## src/rtl/period_generator.sv

```systemverilog
`timescale 1ns/1ps
`default_nettype none
// ============================================================================
//  Module   : period_generator
//  Purpose  : Programmable-period square-wave generator. New periods are
//             double-buffered and take effect only on a period boundary, so
//             the output never shows a runt or glitch cycle.
//  Ports    : clk          in   system clock
//             reset        in   synchronous active-high reset
//             enable       in   1 = run, 0 = stop on the next edge
//             period_in    in   requested period in clk cycles (0 = stop)
//             period_load  in   strobe: capture period_in into pending
//             high_in      in   requested high time (DUTY_CTRL_EN only)
//             sig_out      out  registered square wave
//             rise_edge    out  pulse in the first high cycle of a period
//             load_ack     out  pulse in the cycle a new period takes effect
//             period_cur   out  period currently applied
//             running      out  1 while in RUN
//  Config   : DUTY_CTRL_EN  adds high_in; high time = high_in clamped to
//                           [1, P-1]. Otherwise high time = P>>1.
//  Revision : 1.0  initial release
// ============================================================================
module period_generator #(
  parameter int WIDTH      = 24,
  parameter int MIN_PERIOD = 2
) (
  input  logic             clk,
  input  logic             reset,
  input  logic             enable,
  input  logic [WIDTH-1:0] period_in,
  input  logic             period_load,
`ifdef DUTY_CTRL_EN
  input  logic [WIDTH-1:0] high_in,
`endif
  output logic             sig_out,
  output logic             rise_edge,
  output logic             load_ack,
  output logic [WIDTH-1:0] period_cur,
  output logic             running
);

  localparam logic [WIDTH-1:0] ONE   = {{(WIDTH-1){1'b0}}, 1'b1};
  localparam logic [WIDTH-1:0] MIN_P = WIDTH'(MIN_PERIOD);

  typedef enum logic {
    S_IDLE = 1'b0,
    S_RUN  = 1'b1
  } state_t;

  state_t           state;
  logic [WIDTH-1:0] count;
  logic [WIDTH-1:0] pending;
  logic             pending_valid;

  logic [WIDTH-1:0] load_val;
  logic [WIDTH-1:0] p_minus1;
  logic [WIDTH-1:0] count_inc;
  logic [WIDTH-1:0] high_eff;
  logic [WIDTH-1:0] next_p;
  logic [WIDTH-1:0] idle_p;
  logic             at_boundary;
  logic             boundary_apply;

`ifdef DUTY_CTRL_EN
  logic [WIDTH-1:0] high_cur;
  logic [WIDTH-1:0] high_pending;
  logic [WIDTH-1:0] next_h;
`endif

  // Zero is a stop request and passes through; small nonzero requests are
  // raised to MIN_PERIOD so the wave always has a high and a low cycle.
  assign load_val = (period_in == '0)  ? '0    :
                    (period_in < MIN_P) ? MIN_P : period_in;

  assign p_minus1    = period_cur - ONE;
  assign count_inc   = count + ONE;
  assign at_boundary = (count == p_minus1);

`ifdef DUTY_CTRL_EN
  assign high_eff = (high_cur == '0)      ? ONE      :
                    (high_cur > p_minus1) ? p_minus1 : high_cur;
`else
  assign high_eff = period_cur >> 1;
`endif

  // A load strobe landing on the boundary cycle wins over the pending
  // register, so it is applied at that very boundary.
  assign boundary_apply = period_load || pending_valid;

  always_comb begin
    next_p = period_cur;
`ifdef DUTY_CTRL_EN
    next_h = high_cur;
`endif
    if (period_load) begin
      next_p = load_val;
`ifdef DUTY_CTRL_EN
      next_h = high_in;
`endif
    end else if (pending_valid) begin
      next_p = pending;
`ifdef DUTY_CTRL_EN
      next_h = high_pending;
`endif
    end
  end

  assign idle_p  = pending_valid ? pending : period_cur;
  assign running = (state == S_RUN);

  always_ff @(posedge clk) begin
    if (reset) begin
      state         <= S_IDLE;
      count         <= '0;
      pending       <= '0;
      pending_valid <= 1'b0;
      period_cur    <= '0;
      sig_out       <= 1'b0;
      rise_edge     <= 1'b0;
      load_ack      <= 1'b0;
`ifdef DUTY_CTRL_EN
      high_cur      <= '0;
      high_pending  <= '0;
`endif
    end else begin
      rise_edge <= 1'b0;
      load_ack  <= 1'b0;

      // Default capture into the pending register; the boundary branch
      // below overrides pending_valid when it consumes the strobe directly.
      if (period_load) begin
        pending       <= load_val;
        pending_valid <= 1'b1;
`ifdef DUTY_CTRL_EN
        high_pending  <= high_in;
`endif
      end

      case (state)
        S_IDLE: begin
          sig_out <= 1'b0;
          count   <= '0;
          if (pending_valid) begin
            period_cur <= pending;
            load_ack   <= 1'b1;
`ifdef DUTY_CTRL_EN
            high_cur   <= high_pending;
`endif
            if (!period_load) begin
              pending_valid <= 1'b0;
            end
          end
          // Any applied period is at least MIN_PERIOD, so the high time is
          // at least one cycle and the first RUN cycle is always high.
          if (enable && (idle_p != '0)) begin
            state     <= S_RUN;
            sig_out   <= 1'b1;
            rise_edge <= 1'b1;
          end
        end

        S_RUN: begin
          if (!enable) begin
            state   <= S_IDLE;
            sig_out <= 1'b0;
            count   <= '0;
          end else if (at_boundary) begin
            count <= '0;
            if (boundary_apply) begin
              period_cur    <= next_p;
              load_ack      <= 1'b1;
              pending_valid <= 1'b0;
`ifdef DUTY_CTRL_EN
              high_cur      <= next_h;
`endif
            end
            if (next_p == '0) begin
              state   <= S_IDLE;
              sig_out <= 1'b0;
            end else begin
              sig_out   <= 1'b1;
              rise_edge <= 1'b1;
            end
          end else begin
            count   <= count_inc;
            sig_out <= (count_inc < high_eff);
          end
        end

        default: begin
          state   <= S_IDLE;
          sig_out <= 1'b0;
          count   <= '0;
        end
      endcase
    end
  end

endmodule
`default_nettype wire

```

## config.mk

```make
export PLATFORM = ihp-sg13g2
export DESIGN_NAME = period_generator
export DESIGN_NICKNAME = d
export VERILOG_FILES = /design/src/rtl/period_generator.sv
export SDC_FILE = /design/constraint.sdc
export NUM_CORES = 1
export LEC_CHECK = 0
export BUFFER_PORTS_ARGS = -buffer_cell sg13g2_buf_2
export CAP_MARGIN = 20
export CORE_ASPECT_RATIO = 2
export CORE_MARGIN = 22
export CORE_UTILIZATION = 45
export DETAILED_ROUTE_END_ITERATION = 8
export GPL_TIMING_DRIVEN = 0
export PLACE_DENSITY = 0.63
export SLEW_MARGIN = 40
export SYNTH_ARGS = -nofsm -noshare
export SYNTH_HDL_FRONTEND = slang
export SYNTH_SLANG_ARGS = --single-unit
```

## constraint.sdc

```tcl
create_clock -name clk -period 2.2 [get_ports clk]
set_input_delay 0.22 -clock clk [delete_from_list [all_inputs] [get_ports clk]]
set_output_delay 0.22 -clock clk [all_outputs]
set_load 0.01 [all_outputs]
```

==> impl_metrics.env, run 1 <==
export IMPL_rsz0062_at_grt="yes"
export IMPL_final_area_um2=14600
export IMPL_seq_power_share_pct=44.9
export IMPL_coreArea_um2=23500
export IMPL_rows=57
export IMPL_finalCritPeriodShare_pct=105
export IMPL_r2r_end="period_cur[11]"
export IMPL_violations="fanout limit, setup timing"
export IMPL_numPortBuffers=54
export IMPL_holdPathStages=2
export IMPL_cp_start_kind="register"
export IMPL_yosys_top_cells_area="dfrbpq_1 (35%), nand2_1 (6.4%), a21oi_1 (6.3%)"
export IMPL_critical_path_class="reg -> reg"
export IMPL_status="finished, violations left"
export IMPL_swShare_pct=21.9
export IMPL_taps=0
export IMPL_place_hpwl_um=24500
export IMPL_cts_buffers=17
export IMPL_yosys_warnings=1
export IMPL_cts_max_level=4
export IMPL_internal_power_mw=3.49
export IMPL_drc=0
export IMPL_grt_ovfl_total=0
export IMPL_avgSynthCellArea_um2=14.1
export IMPL_clock_sinks=77
export IMPL_ys_seq_elements=77
export IMPL_final_cell_mix="buf_1 (118), nand2_1 (80), tiehi (77)"
export IMPL_hp_start="reset"
export IMPL_ir_drop_uv=4360
export IMPL_reg2regPathDepth=17
export IMPL_hp_class="in -> reg"
export IMPL_io_pins=56
export IMPL_combPwrFrac_pct=19.7
export IMPL_grt_pass1_wl_um=46500
export IMPL_p_leak_nw=659
export IMPL_setup_viol=42
export IMPL_cpPeakStageDelay_ns=0.25
export IMPL_antenna_found_initial=0
export IMPL_wl_per_cell_um=31.1
export IMPL_p_clk_share_pct=35.4
export IMPL_layout_commonest_cell="buf_1"
export IMPL_syn_inst=761
export IMPL_cts_buffer_depth=2
export IMPL_clk_latency_ns=0.30
export IMPL_place_ws_ns=-0.862
export IMPL_drive_above_1_share_pct=24.2
export IMPL_wl_metal2_um=16800
export IMPL_min_period_ns=2.30
export IMPL_drt_iter0_markers=662
export IMPL_max_freq_mhz=434
export IMPL_p_per_area_nw_per_um2=306
export IMPL_rrSetupSlack_ns=-0.10
export IMPL_initial_core_util_pct=45.8
export IMPL_cts_root_buf="buf_8"
export IMPL_finalWirelength_um=31900
export IMPL_drv_cap=0
export IMPL_antenna_left=0
export IMPL_worst_slew_pin_transition_ns=0.320
export IMPL_ys_types=41
export IMPL_worstPathArrival_ns=2.47
export IMPL_yosysTopAreaCellShare_pct=35.1
export IMPL_slowest_stage="or4_1"
export IMPL_hold_worst_slack_ns=0.101
export IMPL_power_switching_mw=0.979
export IMPL_drv_fanout=1
export IMPL_grt_max_degree=17
export IMPL_p_total_mw=4.47
export IMPL_crit_chain="buf_8 > buf_8 > buf_8 > nor2_2 > nand3b_1 > nor4_2 > mux2_2 > nand4_1 > or4_1 > or4_1 > o21ai_1 > buf_4 > buf_16 > buf_16 > buf_16 > nand2_2 > a21oi_1"
export IMPL_grtUsageTotal_pct=10.6
export IMPL_hold_viol_final=0
export IMPL_yosysTopAreaCell="dfrbpq_1"
export IMPL_drv_slew=0
export IMPL_fillCellCount=1261
export IMPL_grt_pass1_vias=6154
export IMPL_gp_congestion=0.521
export IMPL_cp_end_kind="register"
export IMPL_fin_util_pct=62.2
export IMPL_cp_required_ns=2.36
export IMPL_ctsHoldBuffers=0
export IMPL_firstDrtPassIters=5
export IMPL_num_vias=6795
export IMPL_placed_area_um2=12100
export IMPL_path_max_fanout=8
export IMPL_cts_tree="built"
export IMPL_synth_ff_type="dfrbpq_1"
export IMPL_via_per_inst=6.63
export IMPL_path_clk_slew_ns=0.03
export IMPL_yosysSeqAreaShare_pct=35.1
export IMPL_holdPathEnd="rise_edge"
export IMPL_die_height_um=263
export IMPL_die_area_um2=40300
export IMPL_fin_skew_ns=0.00489
export IMPL_wl_metal4_um=4180
export IMPL_syn_area_um2=10800
export IMPL_reg2reg_from="period_cur[1]"
export IMPL_slew_headroom_pct=87.3
export IMPL_routed_wl_metal3_um=10900
export IMPL_die_w_um=153
export IMPL_nNetsFinal=1052
export IMPL_fin_ws_ns=-0.103
export IMPL_areaGrowthSynthToFinish_pct=35.9
export IMPL_n_antenna_cell=0
-- cells in the mapped netlist (3+ instances only) --
cell type,number
nand4_1,18
nand3b_1,10
a221oi_1,10
xor2_1,14
nand2b_1,14
nor4_1,23
xnor2_1,26
inv_1,25
buf_2,9
buf_4,10
or4_1,7
dfrbpq_1,77
buf_8,19
buf_1,39
nor3_1,39
a21o_1,6
nor4_2,3
mux2_1,22
mux2_2,5
o21ai_1,46
nor2_1,66
nand2_1,95
nand3_1,20
nor2b_1,15
or2_1,7
a21oi_1,75
and2_1,8
and4_1,9
a22oi_1,29
-- power by group through the flow --
| stage | sequential (mW) | clock (mW) | combinational [mW] |
|---|---|---|---|
| finish | 2.01 | 1.58 | 0.880 |
| global route | 2.01 | 1.66 | 0.940 |
| CTS | 2.01 | 1.60 | 0.818 |
| detailed placement | 2.02 | 0 | 0.675 |
| global placement | 2.02 | 0 | 0.638 |
| floorplan | 2.01 | 0 | 0.451 |
-- cells by family (layout without fill, tap and decap cells) --
kind of cell	count (synthesis)	count (layout)	share of synthesized area (%)
AO/OA/AOI/OAI	167	167	15.3
XOR/XNOR	40	40	5.40
buffers and inverters	104	292	10.4
flip-flops	77	77	35.1
multiplexers	27	27	4.64
other	1	77	0.0675
AND/OR/NAND/NOR	345	345	29.1
-- cell type report --
cell class | count | area, um2 | area share (%)
Multi-Input combinational cell | 579 | 6240 | 42.7
Sequential cell | 77 | 3790 | 26.0
Timing Repair Buffer | 179 | 2170 | 14.8
Buffer | 67 | 940 | 6.43
Clock buffer | 17 | 749 | 5.13
Tie cell | 77 | 559 | 3.83
Inverter | 26 | 143 | 0.981
Clock inverter | 3 | 16.3 | 0.112
-- critical path, delay by kind of cell (launching register included) --
| kind | cells | cell delay (ns) |
|---|---|---|
| compound gates | 2 | 0.22 |
| buf+inv | 7 | 0.58 |
| flops | 1 | 0.19 |
| mux | 1 | 0.15 |
| simple gates | 7 | 1.04 |
-- worst max path at each step --
stage | endpoint | depth (start not counted) | slack (ns) | startpoint
after floorplan | period_cur[10] | 16 | 0.04 | period_cur[0]
after global placement | period_cur[23] | 16 | -0.36 | period_cur[0]
after detailed placement | period_cur[12] | 19 | -0.86 | period_cur[8]
after CTS | period_cur[23] | 17 | -0.10 | period_cur[1]
after global routing | period_cur[21] | 14 | -0.22 | period_cur[0]
final | period_cur[11] | 17 | -0.10 | period_cur[1]
-- per-layer routing --
metal   global-route usage [%]  share of wire [%]
Metal5                       0              0.056
Metal4                    1.45                 13
Metal3                    12.6                 34
Metal2                    30.8                 53
-- through the flow --
| step | cells | setup TNS, ns |
|---|---|---|
| after global routing | 1025 | -8.68 |
| after CTS | 1005 | -2.44 |
| after detailed placement | 940 | -30.96 |
| after floorplan | 837 | 0 |
| after global placement | 891 | -15.78 |
| final | 1025 | -2.18 |
-- flip-flops by register name, summed over array words and instances (netlist names) --
| signal | count |
|---|---|
| count | 24 |
| load_ack | 1 |
| pending | 24 |
| pending_valid | 1 |
| period_cur | 24 |
| rise_edge | 1 |
| running | 1 |
| sig_out | 1 |
-- repair_timing --
action,in CTS,in global routing
setup endpoints to repair,53,51
gates cloned,0,0
resized for setup,130,62
setup buffers,53,28
pin swaps,59,34
No activity file was read; power rests on OpenSTA's default activity.
==> run 2: changes to the inputs <==
BUFFER_PORTS_ARGS = -buffer_cell sg13g2_buf_4   (was -buffer_cell sg13g2_buf_2)
==> impl_metrics.env, run 2 (synthesis results as in run 1) <==
export IMPL_worst_slew_pin_transition_ns=0.320
export IMPL_antenna_found_initial=0
export IMPL_finalCritPeriodShare_pct=105
export IMPL_rrSetupSlack_ns=-0.11
export IMPL_path_max_fanout=8
export IMPL_grt_pass1_wl_um=47100
export IMPL_drv_cap=0
export IMPL_cp_required_ns=2.38
export IMPL_cp_start_kind="register"
export IMPL_final_cell_mix="buf_1 (119), nand2_1 (82), tiehi (77)"
export IMPL_drt_iter0_markers=684
export IMPL_die_w_um=153
export IMPL_status="finished, violations left"
export IMPL_fillCellCount=1297
export IMPL_cp_end_kind="register"
export IMPL_place_hpwl_um=24800
export IMPL_rows=57
export IMPL_wl_per_cell_um=31.4
export IMPL_clock_sinks=77
export IMPL_reg2reg_from="period_cur[5]"
export IMPL_grt_max_degree=17
export IMPL_holdPathEnd="rise_edge"
export IMPL_top_layer_used="Metal5"
export IMPL_min_period_ns=2.31
export IMPL_max_freq_mhz=433
export IMPL_holdPathStages=2
export IMPL_slew_headroom_pct=87.3
export IMPL_p_per_area_nw_per_um2=311
export IMPL_drive_above_1_share_pct=22.2
export IMPL_firstDrtPassIters=5
export IMPL_ctsHoldBuffers=0
export IMPL_worstPathArrival_ns=2.49
export IMPL_cts_root_buf="buf_8"
export IMPL_p_total_mw=4.49
export IMPL_num_vias=6759
export IMPL_nNetsFinal=1043
export IMPL_cts_max_level=4
export IMPL_place_ws_ns=-0.906
export IMPL_grt_pass1_vias=6228
export IMPL_critical_path_class="reg -> reg"
export IMPL_path_clk_slew_ns=0.03
export IMPL_wl_metal2_um=16900
export IMPL_setup_viol=43
export IMPL_layout_commonest_cell="buf_1"
export IMPL_gp_congestion=0.521
export IMPL_die_area_um2=40300
export IMPL_fin_ws_ns=-0.110
export IMPL_fin_skew_ns=0.0102
export IMPL_taps=0
export IMPL_violations="fanout limit, setup timing"
export IMPL_cts_tree="built"
export IMPL_p_leak_nw=656
export IMPL_cts_buffer_depth=2
export IMPL_drv_slew=0
export IMPL_clk_latency_ns=0.31
export IMPL_antenna_left=0
export IMPL_areaGrowthSynthToFinish_pct=34.6
export IMPL_die_height_um=263
export IMPL_wl_metal4_um=4280
export IMPL_drc=0
export IMPL_drv_fanout=1
export IMPL_hp_start="reset"
export IMPL_ir_drop_uv=6580
export IMPL_top_regs="count x24, pending x24, period_cur x24"
export IMPL_coreArea_um2=23500
export IMPL_io_pins=56
export IMPL_finalWirelength_um=31900
export IMPL_numPortBuffers=54
export IMPL_routed_wl_metal3_um=10700
export IMPL_hp_class="in -> reg"
export IMPL_grt_ovfl_total=0
export IMPL_initial_core_util_pct=45.8
export IMPL_r2r_end="period_cur[15]"
export IMPL_via_per_inst=6.65
export IMPL_grtUsageTotal_pct=10.8
export IMPL_n_antenna_cell=0
export IMPL_rsz0062_at_grt="yes"
export IMPL_hold_viol_final=0
export IMPL_cts_buffers=17
export IMPL_reg2regPathDepth=16
## run 2: cell types whose count changed in the layout (fill, tap and decap cells not counted), moves of 2 or more
cell	before	now
a21oi_2	20	18
buf_8	32	23
nand2_2	16	14
nand2_1	80	82
buf_2	70	19
nor2_1	43	51
buf_4	10	65
nor2_2	23	15
buf_16	32	27
a21oi_1	56	58
## run 2: how the worst max path moves through the flow
stage	start	to	slack, ns	depth (start not counted)
2_1_floorplan	period_cur[0]	period_cur[10]	0.04	16
3_3_place_gp	period_cur[0]	period_cur[23]	-0.37	16
3_5_place_dp	period_cur[8]	period_cur[6]	-0.91	19
4_1_cts	period_cur[1]	period_cur[12]	-0.09	17
5_1_grt	period_cur[5]	period_cur[12]	-0.23	18
6_report	period_cur[5]	period_cur[15]	-0.11	16
## run 2: final cells by class
cell class | instances | area [um2] | area share (%)
Inverter | 26 | 143 | 0.991
Multi-Input combinational cell | 579 | 6200 | 42.8
Clock inverter | 3 | 16.3 | 0.113
Timing Repair Buffer | 170 | 2130 | 14.7
Buffer | 67 | 880 | 6.08
Tie cell | 77 | 559 | 3.86
Sequential cell | 77 | 3790 | 26.2
Clock buffer | 17 | 749 | 5.18
## run 2: routing by layer
layer	global-route usage (%)	vias up
Metal5	0	-
Metal3	12.3	476
Metal1	-	3161
Metal2	30.8	3114
Metal4	2.83	8
## run 2: where the power goes
group	total [mW]	switching, mW	internal (mW)
combinational	0.892	0.454	0.438
clock	1.59	0.498	1.09
sequential	2.01	0.0406	1.97
total	4.49	0.993	3.50
## run 2: timing repair
item,in CTS,in global routing
pin swaps,49,27
gates cloned,0,0
resized for setup,102,54
setup buffers,54,20
endpoints found under the setup margin,53,51
## run 2: metrics by stage
stage          hold WS [ns]  instance area [um2]  utilization, %  setup TNS [ns]  instances
2_1_floorplan         0.283                11300               -               0        837
3_3_place_gp          0.308                12100            51.5          -16.38        891
3_5_place_dp          0.313                12400            53.0          -33.32        940
4_1_cts              0.0833                14200            60.4           -1.81       1003
5_1_grt              0.0704                14500            61.6           -8.12       1016
6_report             0.0980                14500            61.6           -2.50       1016
## run 2: worst max-delay path, cell delays in order, from the launching register on
cell and delay [ns]:
dfrbpq_1 0.26, nor2_2 0.12, nand3_1 0.10, buf_4 0.10, or4_2 0.27, mux2_1 0.14
nand4_1 0.09, o21ai_1 0.13, or4_1 0.26, buf_8 0.10, o21ai_1 0.11, buf_4 0.14
buf_16 0.08, buf_16 0.07, buf_16 0.07, nand2_1 0.06, a21oi_1 0.09
==> run 3: changes to the inputs <==
CTS_BUF_LIST = sg13g2_buf_4   (was not set)
==> impl_metrics.env, run 3 (synthesis results as in run 1) <==
export IMPL_n_antenna_cell=0
export IMPL_path_clk_slew_ns=0.05
export IMPL_grtUsageTotal_pct=10.7
export IMPL_p_leak_nw=659
export IMPL_wl_per_cell_um=31.4
export IMPL_violations="fanout limit, setup timing"
export IMPL_fin_util_pct=60.3
export IMPL_drv_fanout=1
export IMPL_cp_end_kind="register"
export IMPL_drive_above_1_share_pct=24.3
export IMPL_drt_iter0_markers=721
export IMPL_coreArea_um2=23500
export IMPL_final_cell_mix="buf_1 (111), buf_4 (81), nand2_1 (77), tiehi (77), dfrbpq_1 (66)"
export IMPL_clk_latency_ns=0.31
export IMPL_finalCritPeriodShare_pct=107
export IMPL_p_total_mw=3.54
export IMPL_rows=57
export IMPL_cts_root_buf="buf_4"
export IMPL_worst_slew_pin_transition_ns=0.313
export IMPL_cp_required_ns=2.36
export IMPL_worstPathArrival_ns=2.52
export IMPL_drv_slew=0
export IMPL_areaGrowthSynthToFinish_pct=31.7
export IMPL_max_freq_mhz=425
export IMPL_status="finished, violations left"
export IMPL_numPortBuffers=54
export IMPL_crit_chain="buf_16 > nor3_2 > buf_1 > buf_1 > buf_1 > buf_1 > buf_1 > and3_1 > a21oi_1 > a21o_1 > or4_1 > or4_1 > buf_8 > o21ai_1 > buf_4 > buf_16 > buf_16 > nand2_1 > a21oi_1"
export IMPL_cts_buffers=17
export IMPL_drc=0
export IMPL_slowest_stage="or4_1"
export IMPL_cts_tree="built"
export IMPL_wl_metal2_um=17100
export IMPL_ctsHoldBuffers=0
export IMPL_num_vias=6912
export IMPL_hold_worst_slack_ns=0.101
export IMPL_drv_cap=0
export IMPL_hp_class="in -> reg"
export IMPL_via_per_inst=6.78
export IMPL_nNetsFinal=1047
export IMPL_place_hpwl_um=24800
export IMPL_grt_pass1_vias=6211
export IMPL_top_regs="count x24, pending x24, period_cur x24"
export IMPL_ir_drop_uv=6550
export IMPL_crit_top_cell="buf_1"
export IMPL_cts_max_level=4
export IMPL_die_area_um2=40300
export IMPL_cpPeakStageDelay_ns=0.22
export IMPL_die_height_um=263
export IMPL_die_w_um=153
export IMPL_metal2_usage_pct=31.3
export IMPL_fin_ws_ns=-0.151
export IMPL_taps=0
export IMPL_grt_ovfl_total=0
export IMPL_cp_start_kind="register"
export IMPL_layout_commonest_cell="buf_1"
export IMPL_wl_metal4_um=4050
export IMPL_cp_num_buf_inv=10
export IMPL_grt_max_degree=17
export IMPL_antenna_left=0
export IMPL_clock_sinks=77
export IMPL_gp_congestion=0.521
export IMPL_use_metal3_pct=12.5
export IMPL_p_per_area_nw_per_um2=250
export IMPL_io_pins=56
export IMPL_slew_headroom_pct=87.5
export IMPL_critical_path_class="reg -> reg"
export IMPL_path_max_fanout=4
export IMPL_fin_skew_ns=0.0115
export IMPL_setup_viol=48
export IMPL_antenna_found_initial=0
export IMPL_initial_core_util_pct=45.8
export IMPL_metal4_usage_pct=1.67
export IMPL_grt_pass1_wl_um=46800
export IMPL_crit_family="buffers and inverters"
export IMPL_hold_viol_final=0
export IMPL_busiest_layer="Metal2"
export IMPL_rsz0062_at_grt="yes"
export IMPL_cts_buffer_depth=2
export IMPL_min_period_ns=2.35
export IMPL_finalWirelength_um=32000
export IMPL_routed_wl_metal3_um=10900
export IMPL_firstDrtPassIters=5
## run 3: cell types whose count changed in the layout (fill, tap and decap cells not counted), moves of 4 or more
cell	delta
buf_1	-8
buf_2	+4
nand2_1	-5
buf_8	+9
a21oi_2	+5
buf_16	-17
a21oi_1	-5
buf_4	+16
nand2_2	+5
## run 3: metal layers
layer / vias up / part of all wire [%]
Metal5: - / 0.041
Metal4: 2 / 13
Metal3: 476 / 34
Metal2: 3260 / 53
Metal1: 3174 / -
## run 3: worst min-delay path: stages
cell	delay, ns
buf_4	0.06
nand2_1	0.04
a21oi_1	0.05
## run 3: power by group
group | switching, mW | total [mW] | internal [mW]
clock | 0.362 | 0.648 | 0.286
combinational | 0.453 | 0.892 | 0.438
sequential | 0.0375 | 2.00 | 1.96
## run 3: final cells by class
class | instances | area, um2
clock buffers | 17 | 247
flip-flops and latches | 77 | 3790
clock inverters | 3 | 16.3
plain buffers | 67 | 905
repair buffers | 174 | 2260
inverters | 26 | 143
fillers | 1348 | 9310
multi-input cells | 579 | 6240
tie cells | 77 | 559
## run 3: path summary, 6_finish.rpt
path,from,end,slack [ns],cells after the start
min,period_in[6],pending[6],0.10,3
min reg2reg,pending[4],pending[4],0.33,2
max,period_cur[6],period_cur[2],-0.15,19
max reg2reg,period_cur[6],period_cur[2],-0.15,19
## run 3: per-stage QoR
stage / std cells / setup slack (ns) / instance area, um2 / setup TNS, ns
final: 1020 / -0.151 / 14200 / -3.88
after global routing: 1020 / -0.277 / 14200 / -11.23
after CTS: 1003 / -0.126 / 13700 / -3.00
after detailed placement: 940 / -0.906 / 12400 / -33.32
after global placement: 891 / -0.367 / 12100 / -16.38
after floorplan: 837 / 0.0376 / 11300 / 0
## run 3: timing repair
action                     CTS  global route
gates resized for setup    103            75
pin swaps                   41            40
cloned                       0             0
setup buffers               52            27
setup endpoints to repair   53            52
